$ cat src/rtl/sobel_frame_emitter.sv
// Re-frames a bare pixel stream as width, height, pixels on a byte-wide valid/ready TX port.
// Pixels are buffered in a small FIFO; upstream cannot stall, so refused pixels raise a sticky overflow.
module sobel_frame_emitter #(
    parameter int DATA_BITS  = 8,
    parameter int FIFO_DEPTH = 16
) (
    input  logic                 clk_a,
    input  logic                 rst,
    input  logic                 start,
    input  logic [DATA_BITS-1:0] cfg_width,
    input  logic [DATA_BITS-1:0] cfg_height,
    input  logic [DATA_BITS-1:0] pix_in,
    input  logic                 pix_valid,
    output logic                 pix_ready,
    output logic [DATA_BITS-1:0] tx_data,
    output logic                 tx_valid,
    input  logic                 tx_ready,
    output logic                 busy,
    output logic                 done,
    output logic                 overflow
);
    localparam int AW = $clog2(FIFO_DEPTH);
    localparam int CW = 16;

    typedef enum logic [2:0] {S_IDLE, S_HDR_W, S_HDR_H, S_PIXELS, S_DONE} state_t;
    state_t state, state_nx;

    logic [DATA_BITS-1:0] width_q, height_q;
    logic [CW-1:0]        total_q, in_cnt, out_cnt;
    logic [DATA_BITS-1:0] mem [FIFO_DEPTH];
    logic [AW-1:0]        wr_ptr, rd_ptr;
    logic [AW:0]          count;
    logic                 fifo_full, fifo_empty, push, pop, tx_hs;
    logic                 tx_valid_nx;
    logic [DATA_BITS-1:0] tx_data_nx, fifo_head;

    assign fifo_full  = (count == (AW+1)'(FIFO_DEPTH));
    assign fifo_empty = (count == '0);
    assign fifo_head  = mem[rd_ptr];
    assign busy       = (state != S_IDLE);
    assign done       = (state == S_DONE);
    assign tx_hs      = tx_valid && tx_ready;
    assign pix_ready  = busy && (state != S_DONE) && !fifo_full && (in_cnt < total_q);
    assign push       = pix_valid && pix_ready;

    // The TX register is reloaded whenever it is empty or being drained, so a
    // pixel can follow a handshake back-to-back.
    always_comb begin
        state_nx    = state;
        pop         = 1'b0;
        tx_valid_nx = tx_valid;
        tx_data_nx  = tx_data;
        case (state)
            S_IDLE: if (start) state_nx = S_HDR_W;
            S_HDR_W: begin
                if (!tx_valid) begin
                    tx_valid_nx = 1'b1;
                    tx_data_nx  = width_q;
                end else if (tx_ready) begin
                    state_nx    = S_HDR_H;
                    tx_valid_nx = 1'b1;
                    tx_data_nx  = height_q;
                end
            end
            S_HDR_H: begin
                if (tx_hs) begin
                    if (total_q == '0) begin
                        state_nx    = S_DONE;
                        tx_valid_nx = 1'b0;
                    end else begin
                        state_nx    = S_PIXELS;
                        pop         = !fifo_empty;
                        tx_valid_nx = !fifo_empty;
                        if (!fifo_empty) tx_data_nx = fifo_head;
                    end
                end
            end
            S_PIXELS: begin
                if (!tx_valid || tx_ready) begin
                    if (tx_hs && out_cnt == total_q - CW'(1)) begin
                        state_nx    = S_DONE;
                        tx_valid_nx = 1'b0;
                    end else begin
                        pop         = !fifo_empty;
                        tx_valid_nx = !fifo_empty;
                        if (!fifo_empty) tx_data_nx = fifo_head;
                    end
                end
            end
            S_DONE:  state_nx = S_IDLE;
            default: state_nx = S_IDLE;
        endcase
    end

    always_ff @(posedge clk_a) begin
        if (rst) begin
            state    <= S_IDLE;
            tx_valid <= 1'b0;
            tx_data  <= '0;
            width_q  <= '0;
            height_q <= '0;
            total_q  <= '0;
            in_cnt   <= '0;
            out_cnt  <= '0;
            overflow <= 1'b0;
            wr_ptr   <= '0;
            rd_ptr   <= '0;
            count    <= '0;
        end else begin
            state    <= state_nx;
            tx_valid <= tx_valid_nx;
            tx_data  <= tx_data_nx;
            if (state == S_IDLE && start) begin
                width_q  <= cfg_width;
                height_q <= cfg_height;
                total_q  <= CW'(cfg_width) * CW'(cfg_height);
                in_cnt   <= '0;
                out_cnt  <= '0;
                overflow <= 1'b0;
            end else begin
                if (push) in_cnt <= in_cnt + CW'(1);
                if (state == S_PIXELS && tx_hs) out_cnt <= out_cnt + CW'(1);
                if (busy && pix_valid && !pix_ready) overflow <= 1'b1;
            end
            if (push) wr_ptr <= wr_ptr + AW'(1);
            if (pop)  rd_ptr <= rd_ptr + AW'(1);
            case ({push, pop})
                2'b10:   count <= count + (AW+1)'(1);
                2'b01:   count <= count - (AW+1)'(1);
                default: count <= count;
            endcase
        end
    end

    always_ff @(posedge clk_a) begin
        if (push) mem[wr_ptr] <= pix_in;
    end
endmodule

$ cat config.mk
export PLATFORM = asap7
export DESIGN_NAME = sobel_frame_emitter
export DESIGN_NICKNAME = d
export VERILOG_FILES = /design/src/rtl/sobel_frame_emitter.sv
export SDC_FILE = /design/constraint.sdc
export NUM_CORES = 1
export LEC_CHECK = 0
export ABC_AREA = 1
export BUFFER_PORTS_ARGS = -buffer_cell BUFx2_ASAP7_75t_R
export CELL_PAD_IN_SITES_DETAIL_PLACEMENT = 1
export CELL_PAD_IN_SITES_GLOBAL_PLACEMENT = 2
export CORE_MARGIN = 1.5
export CORE_UTILIZATION = 45
export CORNER = WC
export CTS_CLUSTER_DIAMETER = 15
export DETAILED_ROUTE_END_ITERATION = 16
export PLACE_DENSITY = 0.86
export SLEW_MARGIN = 20
export SYNTH_ARGS = -nofsm -noshare
export SYNTH_HDL_FRONTEND = slang
export SYNTH_SLANG_ARGS = --single-unit
$ cat constraint.sdc
# times in ps, capacitances in fF
create_clock -name clk_a -period 1460 [get_ports clk_a]
set_clock_uncertainty 5 [all_clocks]
set_input_delay 146 -clock clk_a [delete_from_list [all_inputs] [get_ports clk_a]]
set_output_delay 146 -clock clk_a [all_outputs]
set_load 10 [all_outputs]
After elaboration in Yosys (flattened, before gate mapping)
Memories as Yosys holds them, arrays and structs flattened. A register that Yosys moved wholly into a read port is not among the register bits.
Index checks and enable logic that the tools add are counted.
{ "totals": {"ff_bits": 90, "output_inout_bits": 13, "mem_bits_rw": 128, "memories": 1} }
{ "mem_list": {"columns": ["memory", "words", "width", "read_ports", "rd_clocked_by_memory_dff", "wr", "line_no", "text"], "rows": [
  ["mem", 16, 8, 1, 1, 1, "30", "logic [DATA_BITS-1:0] mem [FIFO_DEPTH];"]
]} }
{ "classes": {"order_cmp": 1, "mul": 1, "mux": 29, "reduce_logical": 25, "add_sub_neg": 7, "n_eq_ne": 18} }
{ "ops": {"columns": ["op", "n"], "rows": [
  ["$mux W8", 7],
  ["$add A16 B1 Y16 const B", 2],
  ["$pmux W8 S3", 1],
  ["$mux W3", 7],
  ["$eq A16 B16 Y1", 1],
  ["$logic_not A16 Y1", 1],
  ["$lt A16 B16 Y1", 1],
  ["$mul A8 B8 Y16", 1],
  ["$ne A2 B2 Y1 const B", 8],
  ["$sub A16 B1 Y16 const B", 1],
  ["$pmux W3 S4", 1],
  ["$reduce_and A6 Y1", 2],
  ["$logic_and A1 B1 Y1", 10],
  ["$pmux W5 S2", 1],
  ["$add A4 B1 Y4 const B", 2],
  ["$mux W1", 8],
  ["$mux W4", 2],
  ["$eq A3 B2 Y1 const B", 2],
  ["$ne A3 B3 Y1 const B", 2],
  ["$reduce_bool A3 Y1", 2],
  ["$add A5 B1 Y5 const B", 1],
  ["$eq A5 B5 Y1 const B", 1],
  ["$logic_not A5 Y1", 1],
  ["$sub A5 B1 Y5 const B", 1],
  ["12 further kinds", 15]
]} }

Longest topological paths before layout
Gate-level depths: netlist (run 1).
{ "depth": {"word_depth": 8, "mapped_depth": 26, "ltp_nobuf": 24} }

Least setup slack after synthesis (run 1)
No wires, ideal clock.
{ "synth_path": {"kind": "in2reg", "startpoint": "input port cfg_height[3]", "endpoint": "register total_q[13]", "setup_time_ps": 27.6, "cell_stages": 26, "setup_slack_ps": 438.8, "arrival_ps": 988.7, "cell_sequence": "BUFx2 > AND2x2 > AO21x1 > AO32x1 > BUFx2 > FAx1 > INVx1 > XOR2x2 > FAx1 > INVx1 > FAx1 > INVx1 > FAx1 > INVx1 > OA21x2 > INVx1 > AO21x1 > NOR2x1 > INVx1 > AO21x1 > NOR2x1 > OR3x1 > AND3x1 > INVx1 > AO32x1 > BUFx2"} }
{ "synth_between": {"elab_chain_cells": 1} }
{ "synth_rtl": {"columns": ["element", "line_no", "text"], "rows": [
  ["start: declaration", "11", "input logic [DATA_BITS-1:0] cfg_height,"],
  ["$mul A8 B8 Y16", "116", "total_q <= CW'(cfg_width) * CW'(cfg_height);"],
  ["end signal: assignment", "116", null],
  ["end: declaration", "29", "logic [CW-1:0] total_q, in_cnt, out_cnt;"]
]} }
Every way passes these cells.
A chain may end at the register's enable or synchronous reset.

Worst setup path in the final report (run 1)
{ "layout_path": {"startpoint": "input port cfg_height[3]", "endpoint": "register total_q[14]"} }
Same word-level chain as after synthesis.

==> results.md, run 1 <==
- Tot Pwr: 541 uW
- Post-route design area: 199 um^2
- Routed length on M4: 286 um
- Synthesis-to-layout area growth: 3.15%
- Worst-path clk slew: 21 ps
- Die Wd: 23.7 um
- DRC Markers: 0
- Filler cell count: 2844
- Routed vias/inst: 7.24
- Routed Antenna Nets: 0
- CTS root buffer: BUFx4
- Final period util: 61.4%
- Critical Path Start Type: primary input
- Register Area: 64.8 um^2
- Fin crit period: 897 ps
- Clock sinks: 222
- Cells after synthesis: 1603
- GR Overflow Total: 0
- Worst-skew pair later-pin latency: 154 ps
- DR WL M3: 1800 um
- Worst Setup End Kind: flip-flop
- Synth cell types: 44
- Vias in the first global route: 12000
- Drt wl/cell: 2.25 um
- Gr usage total: 8.44%
- Final wirelength: 3950 um
- Max Cap Viol: 0
- Crit path max-delay cell type: FAx1
- Multi-input combinational cell area: 111 um^2
- Async SR Flop Fraction: 0%
- CP cell instances: BUFx2 -> NAND2x1 -> NOR2x1 -> FAx1 -> INVx1 -> XOR2x2 -> FAx1 -> INVx1 -> FAx1 -> INVx1 -> FAx1 -> INVx1 -> FAx1 -> INVx1 -> FAx1 -> INVx1 -> AO21x1 -> AO21x1 -> AO221x1 -> NAND3x1 -> AO21x1 -> XNOR2x2 -> OA21x2
- Dpl cell area: 192 um^2
- Register bit total from synthesis: 222
- CTS Hold Buffers Added: 0
- Leak: 2410 nW
- Setup-failing EPs final: 0
- TNS Setup: 0 ps
- Post-synthesis net count: 1670
- Count of nets after finishing: 1649
- Pwr dens: 2710 nW/um^2
- DP Wirelength: 2810 um
- Post-CTS repair timing setup buffer count: 0
- Worst Tran Pin Value: 249 ps
- Seq/Total Area, Yosys: 33.5%
- Initial Utilization: 45.5%
- WP data required: 1593 ps
- Max layer used: M5
- Share of cells above drive strength 1: 23.8%
- Cell taking the most area after synthesis: DFFHQNx1
- Final count of pins violating max slew: 0
- First-pass iteration count of the detailed router: 4
- Antenna cells: 0
- Num rows: 76
- F_max: 1120 MHz
- Num CTS Buffers: 29
- H-tree depth reported by CTS: 1
- Place WS: 408 ps
- Post-synth top area share: 33.5%
- Post-CTS Resized: 0
- Core area: 424 um^2
- Arrival @ worst endpoint: 1029 ps
- Max IR drop VDD: 0.806 mV
- Slack of the critical path: 563 ps
- Final Util: 47.0%
- Fin. Hold Viols: 0
- Max incr delay on CP: 58 ps
- Outcome: finished clean
- Post-Syn Area per Cell: 0.121 um^2
- DIE AREA: 563 um^2
- Yosys warns: 1
- Delay-heaviest family, CP: adder cells
- RSZ-0062 raised after global routing: false
- First-pass GRT wire length: 6250 um
- Routability cong.: 0.554
- CTS tree: done
- Dominant cells by area after synthesis: DFFHQNx1 (33%), AO21x1 (13%), NOR2x1 (8.7%)
- Initial DRC Count: 196
- CP Max Fanout: 10
- Via count: 12700
- Top_reg_cell synth: DFFHQNx1
- Wire length on M2: 1780 um
- HP Class: in -> reg
- Rel. slew slack: 22.3%
- CP bufs+invs: 7
- Largest net degree at the start of global routing: 66
- # IOs: 42
- Synth Cell Area: 193 um^2
- Buffers on Ports: 41
- Chip height: 23.7 um
- Deepest clock path buffer count: 3
- Crit Path Category: in -> reg
[synth_stat cells (2+ instances only)]
cell and n:
BUFx2 71, OA21x2 45, BUFx4f 2, INVx2 5, AO21x1 284, AND2x2 96
OR2x2 8, AOI22x1 3, OR3x1 20, AND4x1 3, FAx1 38, BUFx6f 15
XNOR2x2 9, NAND2x1 95, AO32x1 12, AOI21x1 20, NAND3x1 8, BUFx3 13
AO22x1 26, OA211x2 20, OR3x2 3, OA22x2 6, OR4x2 2, NAND2x2 8
AND3x2 4, DFFHQNx1 222, AND3x1 71, NOR2x1 192, OR4x1 4, AND5x1 5
XOR2x2 47, INVx1 197, NOR2x2 18, OAI21x1 21
[power by group]
group,total (mW),internal (mW),switching (mW)
clock network,0.116,0.0642,0.0517
registers,0.193,0.176,0.0160
logic,0.232,0.105,0.125
[routing by layer]
metal	up-vias	global-route usage (%)
M1	5074	-
M2	7113	21.7
M3	450	16.1
M4	58	1.76
M5	0	1.57
M6	0	0
M7	-	0
[path summary, 6_finish.rpt]
check                     startpoint                       end  slack, ps  cells past startpoint
max reg2reg  total_q[0]$_SDFFE_PP0P_     count[3]$_SDFFE_PP0P_        580                     21
min reg2reg    overflow$_SDFFE_PP0P_     overflow$_SDFFE_PP0P_         75                      1
min                     cfg_width[2]   width_q[2]$_SDFFE_PP0P_         41                      2
max                    cfg_height[3]  total_q[14]$_SDFFE_PP0P_        563                     23
[placed cells by master (no fill, tap or decap), drive strengths merged, types with 2 or more instances in the layout]
cell and count:
XOR2 47, AND2 96, FA 38, AO32 12
AND3 76, AOI21 20, NAND2 103, OAI21 21
XNOR2 9, OA211 20, AO21 284, BUF 98
AND5 5, OA21 45, AO22 26, AND4 3
OR3 23, AOI22 3, INV 205, OR4 6
NAND3 9, NOR2 210, OA22 6, DFFHQN 222
OR2 8, NOR3 2
[cells by family after synthesis]
family / Yosys count / share of synthesized area, %
compound gates: 441 / 22.4
xor+xnor: 56 / 4.65
fa+ha+maj: 39 / 4.08
buf+inv: 304 / 9.26
flops: 222 / 33.5
simple gates: 541 / 26.1
[metrics by stage]
step	hold WS, ps	cells
after floorplan	71.3	1603
after global routing	27.6	1754
final	40.7	1754
after detailed placement	75.3	1701
after CTS	32.7	1752
after global placement	75.9	1701
[layout make-up]
type                    instances  area share (%)
multi-input cells            1077            55.5
flip-flops and latches        222            32.5
inverters                     202            4.50
clock buffers                  48            3.28
well taps                     152            2.22
repair buffers                 50            1.89
clock inverters                 3           0.132
[sequential cells by signal (all words and copies together) (netlist names), named ones only]
name,flops
mem,128
in_cnt,16
out_cnt,16
total_q,16
height_q,8
tx_data,8
width_q,8
count,5
rd_ptr,4
wr_ptr,4
state,3
overflow,1
tx_valid,1
[worst register-to-register path: cells and delay by family, from the launching register on]
kind / cells / stage delay [ps]
xor+xnor: 1 / 67
fa+ha+maj: 2 / 94
flops: 1 / 131
compound gates: 6 / 178
simple gates: 10 / 318
buf+inv: 2 / 58
Power figures use the tool's default switching activity.
==> inputs of run 2 (changes only) <==
--- a/config.mk
+++ b/config.mk
@@ -5,16 +5,16 @@
 export SDC_FILE = /design/constraint.sdc
 export NUM_CORES = 1
 export LEC_CHECK = 0
-export ABC_AREA = 1
+export ABC_AREA = 0
 export BUFFER_PORTS_ARGS = -buffer_cell BUFx2_ASAP7_75t_R
 export CELL_PAD_IN_SITES_DETAIL_PLACEMENT = 1
 export CELL_PAD_IN_SITES_GLOBAL_PLACEMENT = 2
 export CORE_MARGIN = 1.5
-export CORE_UTILIZATION = 45
+export CORE_UTILIZATION = 42
 export CORNER = WC
 export CTS_CLUSTER_DIAMETER = 15
 export DETAILED_ROUTE_END_ITERATION = 16
-export PLACE_DENSITY = 0.86
+export PLACE_DENSITY = 0.81
 export SLEW_MARGIN = 20
 export SYNTH_ARGS = -nofsm -noshare
 export SYNTH_HDL_FRONTEND = slang
==> constraint.sdc (replaced) <==
# times in ps, capacitances in fF
create_clock -name clk_a -period 912 [get_ports clk_a]
set_clock_uncertainty 5 [all_clocks]
set_input_delay 91.2 -clock clk_a [delete_from_list [all_inputs] [get_ports clk_a]]
set_output_delay 91.2 -clock clk_a [all_outputs]
set_load 10 [all_outputs]
==> results.md, run 2 <==
- Arrival @ worst endpoint: 995 ps (-34 ps)
- Routed Antenna Nets: 0 (unchanged)
- Largest register by flop count: mem
- CTS root buffer: BUFx8
- Vias in the first global route: 12500 (+4.0%)
- Worst r2r path cells: 14 (-33%)
- Final cell count without fillers: 1781 (+1.5%)
- Routed length on M4: 154 um (-46%)
- GR Overflow Total: 0 (unchanged)
- First-pass iteration count of the detailed router: 4 (unchanged)
- Final period util: 99.9%
- Worst Tran Pin Value: 238 ps (-10.5 ps)
- Buffers on Ports: 41 (unchanged)
- Hold Path End: tx_valid$_SDFFE_PP0P_
- Rel. slew slack: 25.6% (+3.3 points)
- Dominant cells by area after synthesis: DFFHQNx1 (33%), AO21x1 (8.6%), NOR2x1 (6.9%)
- Hold Slack: 16.6 ps (-24.1 ps)
- Crit Path Category: in -> reg
- Antenna cells: 0 (unchanged)
- Initial Utilization: 42.6% (-2.9 points)
- Gate power share: 47.1% (+4.2 points)
- H-tree depth reported by CTS: 1 (unchanged)
- Outcome: finished clean
- Synth Cell Area: 196 um^2 (+1.3%)
- HP Class: in -> reg
- Most common cell after layout, fill and taps aside: DFFHQNx1
- First-pass GRT wire length: 6360 um (+1.7%)
- Register Area: 64.8 um^2 (unchanged)
- Hold Path Cell Cnt: 2 (unchanged)
- Multi-input combinational cell area: 112 um^2 (+0.94%)
- Yosys warns: 1 (unchanged)
- Initial DRC Count: 294 (+50%)
- Deepest clock path buffer count: 3 (unchanged)
- Sequential share of power: 34.2% (-1.4 points)
- Post-Syn Area per Cell: 0.122 um^2 (+1.0%)
- Sw power: 339 uW (+76%)
- Pwr dens: 4730 nW/um^2 (+74%)
- CTS Hold Buffers Added: 0 (unchanged)
- Wire length on M2: 1620 um (-8.8%)
- Cell taking the most area after synthesis: DFFHQNx1
- Final wirelength: 4000 um (+1.2%)
- Worst-skew pair later-pin latency: 121 ps (-33 ps)
- Via count: 12800 (+0.62%)
- Flop-to-flop setup slack: 71 ps (-509 ps)
- WP data required: 996 ps (-597 ps)
- Placed insts: 1735 (+2.0%)
- Share of cells above drive strength 1: 32.2% (+8.4 points)
- Count of nets after finishing: 1683 (+2.1%)
- Leak: 2540 nW (+5.7%)
- Top_reg_cell synth: DFFHQNx1
- Worst Setup End Kind: flip-flop
- Top cells by count, synth: DFFHQNx1 (222), AO21x1 (193), INVx1 (180), NOR2x1 (155), NAND2x1 (127)
- Num rows: 79 (+3.9%)
- Async SR Flop Fraction: 0% (unchanged)
- Final count of pins violating max slew: 0 (unchanged)
- Critical Path Start Type: primary input
- Fin. Hold Viols: 0 (unchanged)
- Setup-failing EPs final: 0 (unchanged)
- Largest register FFs: 128 (unchanged)
- Switching part of the total: 34.5% (-1.2 points)
- Top-count cell post-synth: DFFHQNx1
- Clock share of power: 18.7% (-2.8 points)
- Max incr delay on CP: 89 ps (+30 ps)
- FF-to-FF Start: total_q[4]$_SDFFE_PP0P_
- Max IR drop VDD: 2.14 mV (+170%)
- Delay-heaviest family, CP: adder cells
- Routed vias/inst: 7.17 (-0.90%)
- Filler cell count: 2958 (+4.0%)
- Max Cap Viol: 0 (unchanged)
- Reg-to-reg endpoint: count[3]$_SDFFE_PP0P_
- Chip height: 24.6 um (+3.7%)
- RSZ-0062 raised after global routing: true
- Core area: 460 um^2 (+8.3%)
- Num CTS Buffers: 15 (-48%)
- CTS tree: done
- Cells after synthesis: 1608 (+0.31%)
- Synthesis-to-layout area growth: 6.02%
- Fin crit period: 911 ps
- Worst-path clk slew: 22 ps (about the same)
- Clock sinks: 222 (unchanged)
- DR WL M3: 2160 um (+20%)
- Drt wl/cell: 2.25 um (-0.32%)
- Crit path max-delay cell type: FAx1
- DRC Markers: 0 (unchanged)
- CP cell instances: BUFx12f -> AND2x4 -> AND3x4 -> FAx1 -> XOR2x2 -> FAx1 -> INVx1 -> FAx1 -> INVx1 -> FAx1 -> INVx1 -> FAx1 -> INVx1 -> FAx1 -> MAJx2 -> MAJx2 -> BUFx3 -> MAJx2 -> OA22x2 -> AND3x1 -> OR3x1 -> XNOR2x2 -> AOI21x1
- DP Wirelength: 2930 um (+4.2%)
- Register bit total from synthesis: 222 (unchanged)
- CP bufs+invs: 6 (-1)
- # IOs: 42 (unchanged)
- Min-Delay Startpoint: rst
- Largest net degree at the start of global routing: 50 (-24%)
- Int Power: 641 uW (+86%)
- Synth cell types: 43 (-2.3%)
- Post-synth top area share: 33.0% (-0.44 points)
- Cell mode on critical path: FAx1
- Post-synthesis net count: 1675 (+0.30%)
- Seq/Total Area, Yosys: 33.0% (-0.44 points)
- Routability cong.: 0.535 (-3.4%)
- Commonest cells after routing, fill and taps aside: DFFHQNx1 (221), AO21x1 (193), INVx1 (179)
- Worst path depth: 23 (unchanged)
- Die Wd: 24.6 um (+3.7%)
- Tot Pwr: 982 uW (+82%)
- F_max: 1100 MHz
- Gr usage total: 7.82% (-0.61 points)
- DIE AREA: 605 um^2 (+7.5%)
- CP Max Fanout: 3 (-7)
-- run 2: cell types whose count changed after synthesis, sizes merged, moves of 18 or more --
cell and delta:
NOR2 -55, AO22 -22, INV -21, XNOR2 +48
AO21 -91, OA21 -24, NAND2 +24, XOR2 -26
AND4 +18, BUF +49, OA211 +88, OR3 +24
-- run 2: stage by stage --
stage	setup slack (ps)	setup TNS (ps)	utilization, %	cell area (um^2)
final	0.626	0	45.2	208
after global routing	-32.8	-60.2	45.2	208
after CTS	0.765	0	44.4	204
after detailed placement	-150	-657	43.0	197
after global placement	-134	-567	43.0	197
after floorplan	-124	-365	-	196
-- run 2: how the worst max path moves through the flow --
stage | startpoint | endpoint | slack (ps)
after floorplan | cfg_width[1] | total_q[14]$_SDFFE_PP0P_ | -124
after global placement | cfg_width[1] | total_q[14]$_SDFFE_PP0P_ | -134
after detailed placement | cfg_width[1] | total_q[14]$_SDFFE_PP0P_ | -150
after CTS | cfg_height[2] | total_q[14]$_SDFFE_PP0P_ | 0.8
after global routing | cfg_width[1] | total_q[14]$_SDFFE_PP0P_ | -33
final | cfg_height[3] | total_q[14]$_SDFFE_PP0P_ | 0.6
-- run 2: what timing repair did --
item / CTS / global route
cloned: 0 / 0
pin swaps: 16 / 24
setup buffers: 3 / 5
resized for setup: 8 / 28
setup endpoints to repair: 4 / 4
-- run 2: power by group through the flow --
stage,clock [mW],sequential [mW],combinational [mW]
global route,0.193,0.339,0.487
detailed placement,0,0.344,0.460
global placement,0,0.344,0.455
floorplan,0,0.331,0.432
finish,0.184,0.336,0.463
CTS,0.186,0.337,0.462
-- run 2: final cells by class --
class	count	area share, %
inverters	181	3.83
well taps	158	2.22
clock inverters	5	0.379
multi-input cells	1054	53.8
clock buffers	19	2.57
flip-flops and latches	222	31.2
repair buffers	142	6.04
-- run 2: logic make-up (layout without fill, tap and decap cells) --
kind of cell / Yosys count / in the layout / share of synthesized area [%]
AOI/OAI and AO/OA: 364 / 364 / 19.3
DFF: 222 / 222 / 33.0
buffers and inverters: 332 / 347 / 10.2
xor gates and xnor gates: 78 / 78 / 6.40
adders and majority gates: 54 / 54 / 5.03
and+or+nand+nor: 558 / 558 / 26.0
-- run 2: metal layers --
layer / track usage (%) / up-vias / share of wire, %
M1: - / 5163 / -
M2: 17.6 / 7263 / 41
M3: 17.9 / 293 / 54
M4: 0.959 / 55 / 3.9
M5: 0.970 / 0 / 1.7
M6: 0 / 0 / 0
M7: 0 / - / 0
==> inputs of run 3 (changes only) <==
--- a/config.mk
+++ b/config.mk
@@ -14,7 +14,7 @@
 export CORNER = WC
 export CTS_CLUSTER_DIAMETER = 15
 export DETAILED_ROUTE_END_ITERATION = 16
-export PLACE_DENSITY = 0.81
+export PLACE_DENSITY_LB_ADDON = 0.1
 export SLEW_MARGIN = 20
 export SYNTH_ARGS = -nofsm -noshare
 export SYNTH_HDL_FRONTEND = slang
==> results.md, run 3 (same netlist as run 2, synthesis figures left out) <==
- Outcome: complete, but fails checks
- Failing checks: negative setup slack
- Place WS: -149 ps (+0.867 ps)
- CTS tree: done
- Share of cells above drive strength 1: 31.9% (-0.35 points)
- Slack of the critical path: -9.78 ps (-10.4 ps)
- Chip height: 24.6 um (unchanged)
- Largest register FFs: 128 (unchanged)
- Deepest clock path buffer count: 3 (unchanged)
- H-tree depth reported by CTS: 1 (unchanged)
- Routed length on M4: 128 um (-17%)
- Vias in the first global route: 12100 (-3.2%)
- GR Overflow Total: 0 (unchanged)
- Gr usage total: 8.05% (+0.23 points)
- # IOs: 42 (unchanged)
- Die Wd: 24.6 um (unchanged)
- Clock sinks: 222 (unchanged)
- Final wirelength: 4120 um (+3.0%)
- RSZ-0062 raised after global routing: true
- Worst-path clk slew: 21 ps (about the same)
- Worst r2r path cells: 14 (unchanged)
- WP data required: 997 ps (about the same)
- Crit. Startpoint: cfg_height[3]
- Pwr dens: 4820 nW/um^2 (+1.8%)
- Num CTS Buffers: 16 (+1)
- CTS Hold Buffers Added: 0 (unchanged)
- Hold Path Cell Cnt: 2 (unchanged)
- Worst Setup End Kind: flip-flop
- Leak: 2530 nW (-0.42%)
- First-pass GRT wire length: 6430 um (+1.1%)
- Arrival @ worst endpoint: 1007 ps (+12 ps)
- Critical path capture point: total_q[14]$_SDFFE_PP0P_
- Core area: 460 um^2 (unchanged)
- Routed Antenna Nets: 0 (unchanged)
- First-pass iteration count of the detailed router: 4 (unchanged)
- Wire length on M2: 1750 um (+7.8%)
- Antenna cells: 0 (unchanged)
- DRC Markers: 0 (unchanged)
- Critical Path Start Type: primary input
- Crit Path Category: in -> reg
- Initial DRC Count: 279 (-5.1%)
- Commonest cells after routing, fill and taps aside: DFFHQNx1 (221), AO21x1 (193), INVx1 (179)
- Count of nets after finishing: 1676 (-0.42%)
- Synthesis-to-layout area growth: 5.55%
- Routability cong.: 0.536 (+0.19%)
- Worst Tran Pin Value: 245 ps (+6.91 ps)
- Rel. slew slack: 23.4% (-2.2 points)
- DR WL M3: 2160 um (+0.37%)
- Initial Utilization: 42.6% (unchanged)
- Worst-skew pair later-pin latency: 121 ps (about the same)
- Final period util: 101% (+1.1 points)
- Max Cap Viol: 0 (unchanged)
- Fin crit period: 922 ps (+10.4 ps)
- FF-to-FF Start: total_q[0]$_SDFFE_PP0P_
- Buffers on Ports: 41 (unchanged)
- Flop-to-flop setup slack: 66 ps (-5 ps)
- DP Wirelength: 2940 um (+0.38%)
- Global-route track usage on M3: 17.9% (-0.019 points)
- Routed vias/inst: 7.09 (-1.2%)
- F_max: 1080 MHz (-1.1%)
- Largest net degree at the start of global routing: 48 (-4.0%)
- DIE AREA: 605 um^2 (unchanged)
- Fin. Hold Viols: 0 (unchanged)
- CP Max Fanout: 3 (unchanged)
- GRT busiest layer: M2
- Num rows: 79 (unchanged)
- Setup-failing EPs final: 2 (+2)
- CTS root buffer: BUFx8
- HP Class: in -> reg
- Drt wl/cell: 2.32 um (+3.2%)
- Most common cell after layout, fill and taps aside: DFFHQNx1
- Reg-to-reg endpoint: count[3]$_SDFFE_PP0P_
- M2 Use GR: 18.5% (+0.93 points)
- Hold Slack: 12.3 ps (-4.22 ps)
- Final count of pins violating max slew: 0 (unchanged)
- Largest register by flop count: mem
- Via count: 12600 (-1.4%)
- Max IR drop VDD: 3.03 mV (+42%)
- M4 Use GR: 1.15% (+0.20 points)
- Filler cell count: 2977 (+0.64%)
- Final Util: 45.0% (-0.20 points)
run 3: cell count changes in the layout (fill, tap and decap cells not counted), sizes merged:
cell,previous run,this run
BUF,161,157
run 3: metal layers:
metal	vias up	part of all wire (%)
M7	-	0
M6	0	0
M5	0	1.8
M4	53	3.1
M3	252	53
M2	7141	42
M1	5152	-
run 3: layout make-up:
cell class	instances	area (um^2)	area share (%)
Clock inverter	5	0.744	0.360
Tap cell	158	4.61	2.23
Inverter	181	7.96	3.85
Sequential cell	222	64.8	31.3
Clock buffer	23	6.08	2.94
Multi-Input combinational cell	1054	111	53.9
Timing Repair Buffer	134	11.1	5.38
run 3: worst max-delay path: stages:
cell and delay (ps):
BUFx12f 20, AND2x4 28, AND3x4 42, FAx1 87, BUFx2 49, BUFx2 30
BUFx2 29, NOR2x1 25, FAx1 60, INVx1 30, FAx1 39, INVx1 29
FAx1 44, INVx1 32, FAx1 50, MAJx2 50, MAJx2 39, OA21x2 33
OA21x2 29, OA22x2 34, AND3x1 36, OR3x1 26, XNOR2x2 55, AOI21x1 18
run 3: repair_timing:
item | in CTS | in global routing
setup buffers | 5 | 3
setup endpoints to repair | 4 | 4
pin swaps | 21 | 13
gates resized for setup | 13 | 2
run 3: how the worst min path moves through the flow:
| stage | from | to |
|---|---|---|
| floorplan | in_cnt[8]$_SDFFE_PP0P_ | in_cnt[8]$_SDFFE_PP0P_ |
| global placement | in_cnt[8]$_SDFFE_PP0P_ | in_cnt[8]$_SDFFE_PP0P_ |
| detailed placement | in_cnt[8]$_SDFFE_PP0P_ | in_cnt[8]$_SDFFE_PP0P_ |
| CTS | rst | tx_valid$_SDFFE_PP0P_ |
| global route | rst | tx_valid$_SDFFE_PP0P_ |
| finish | rst | tx_valid$_SDFFE_PP0P_ |
run 3: through the flow:
stage	area (um^2)	power [mW]	std cells	setup TNS (ps)
4_1_cts	205	1.00	1760	0
3_5_place_dp	197	0.806	1728	-631
3_3_place_gp	197	0.803	1726	-619
2_1_floorplan	196	0.763	1608	-365
5_1_grt	207	1.03	1777	-143
6_report	207	0.996	1777	-12.9
run 3: power breakdown:
part	internal [mW]	total [mW]	switching (mW)
registers	0.297	0.336	0.0385
logic	0.242	0.461	0.218
clock network	0.112	0.199	0.0868
total	0.650	0.996	0.343
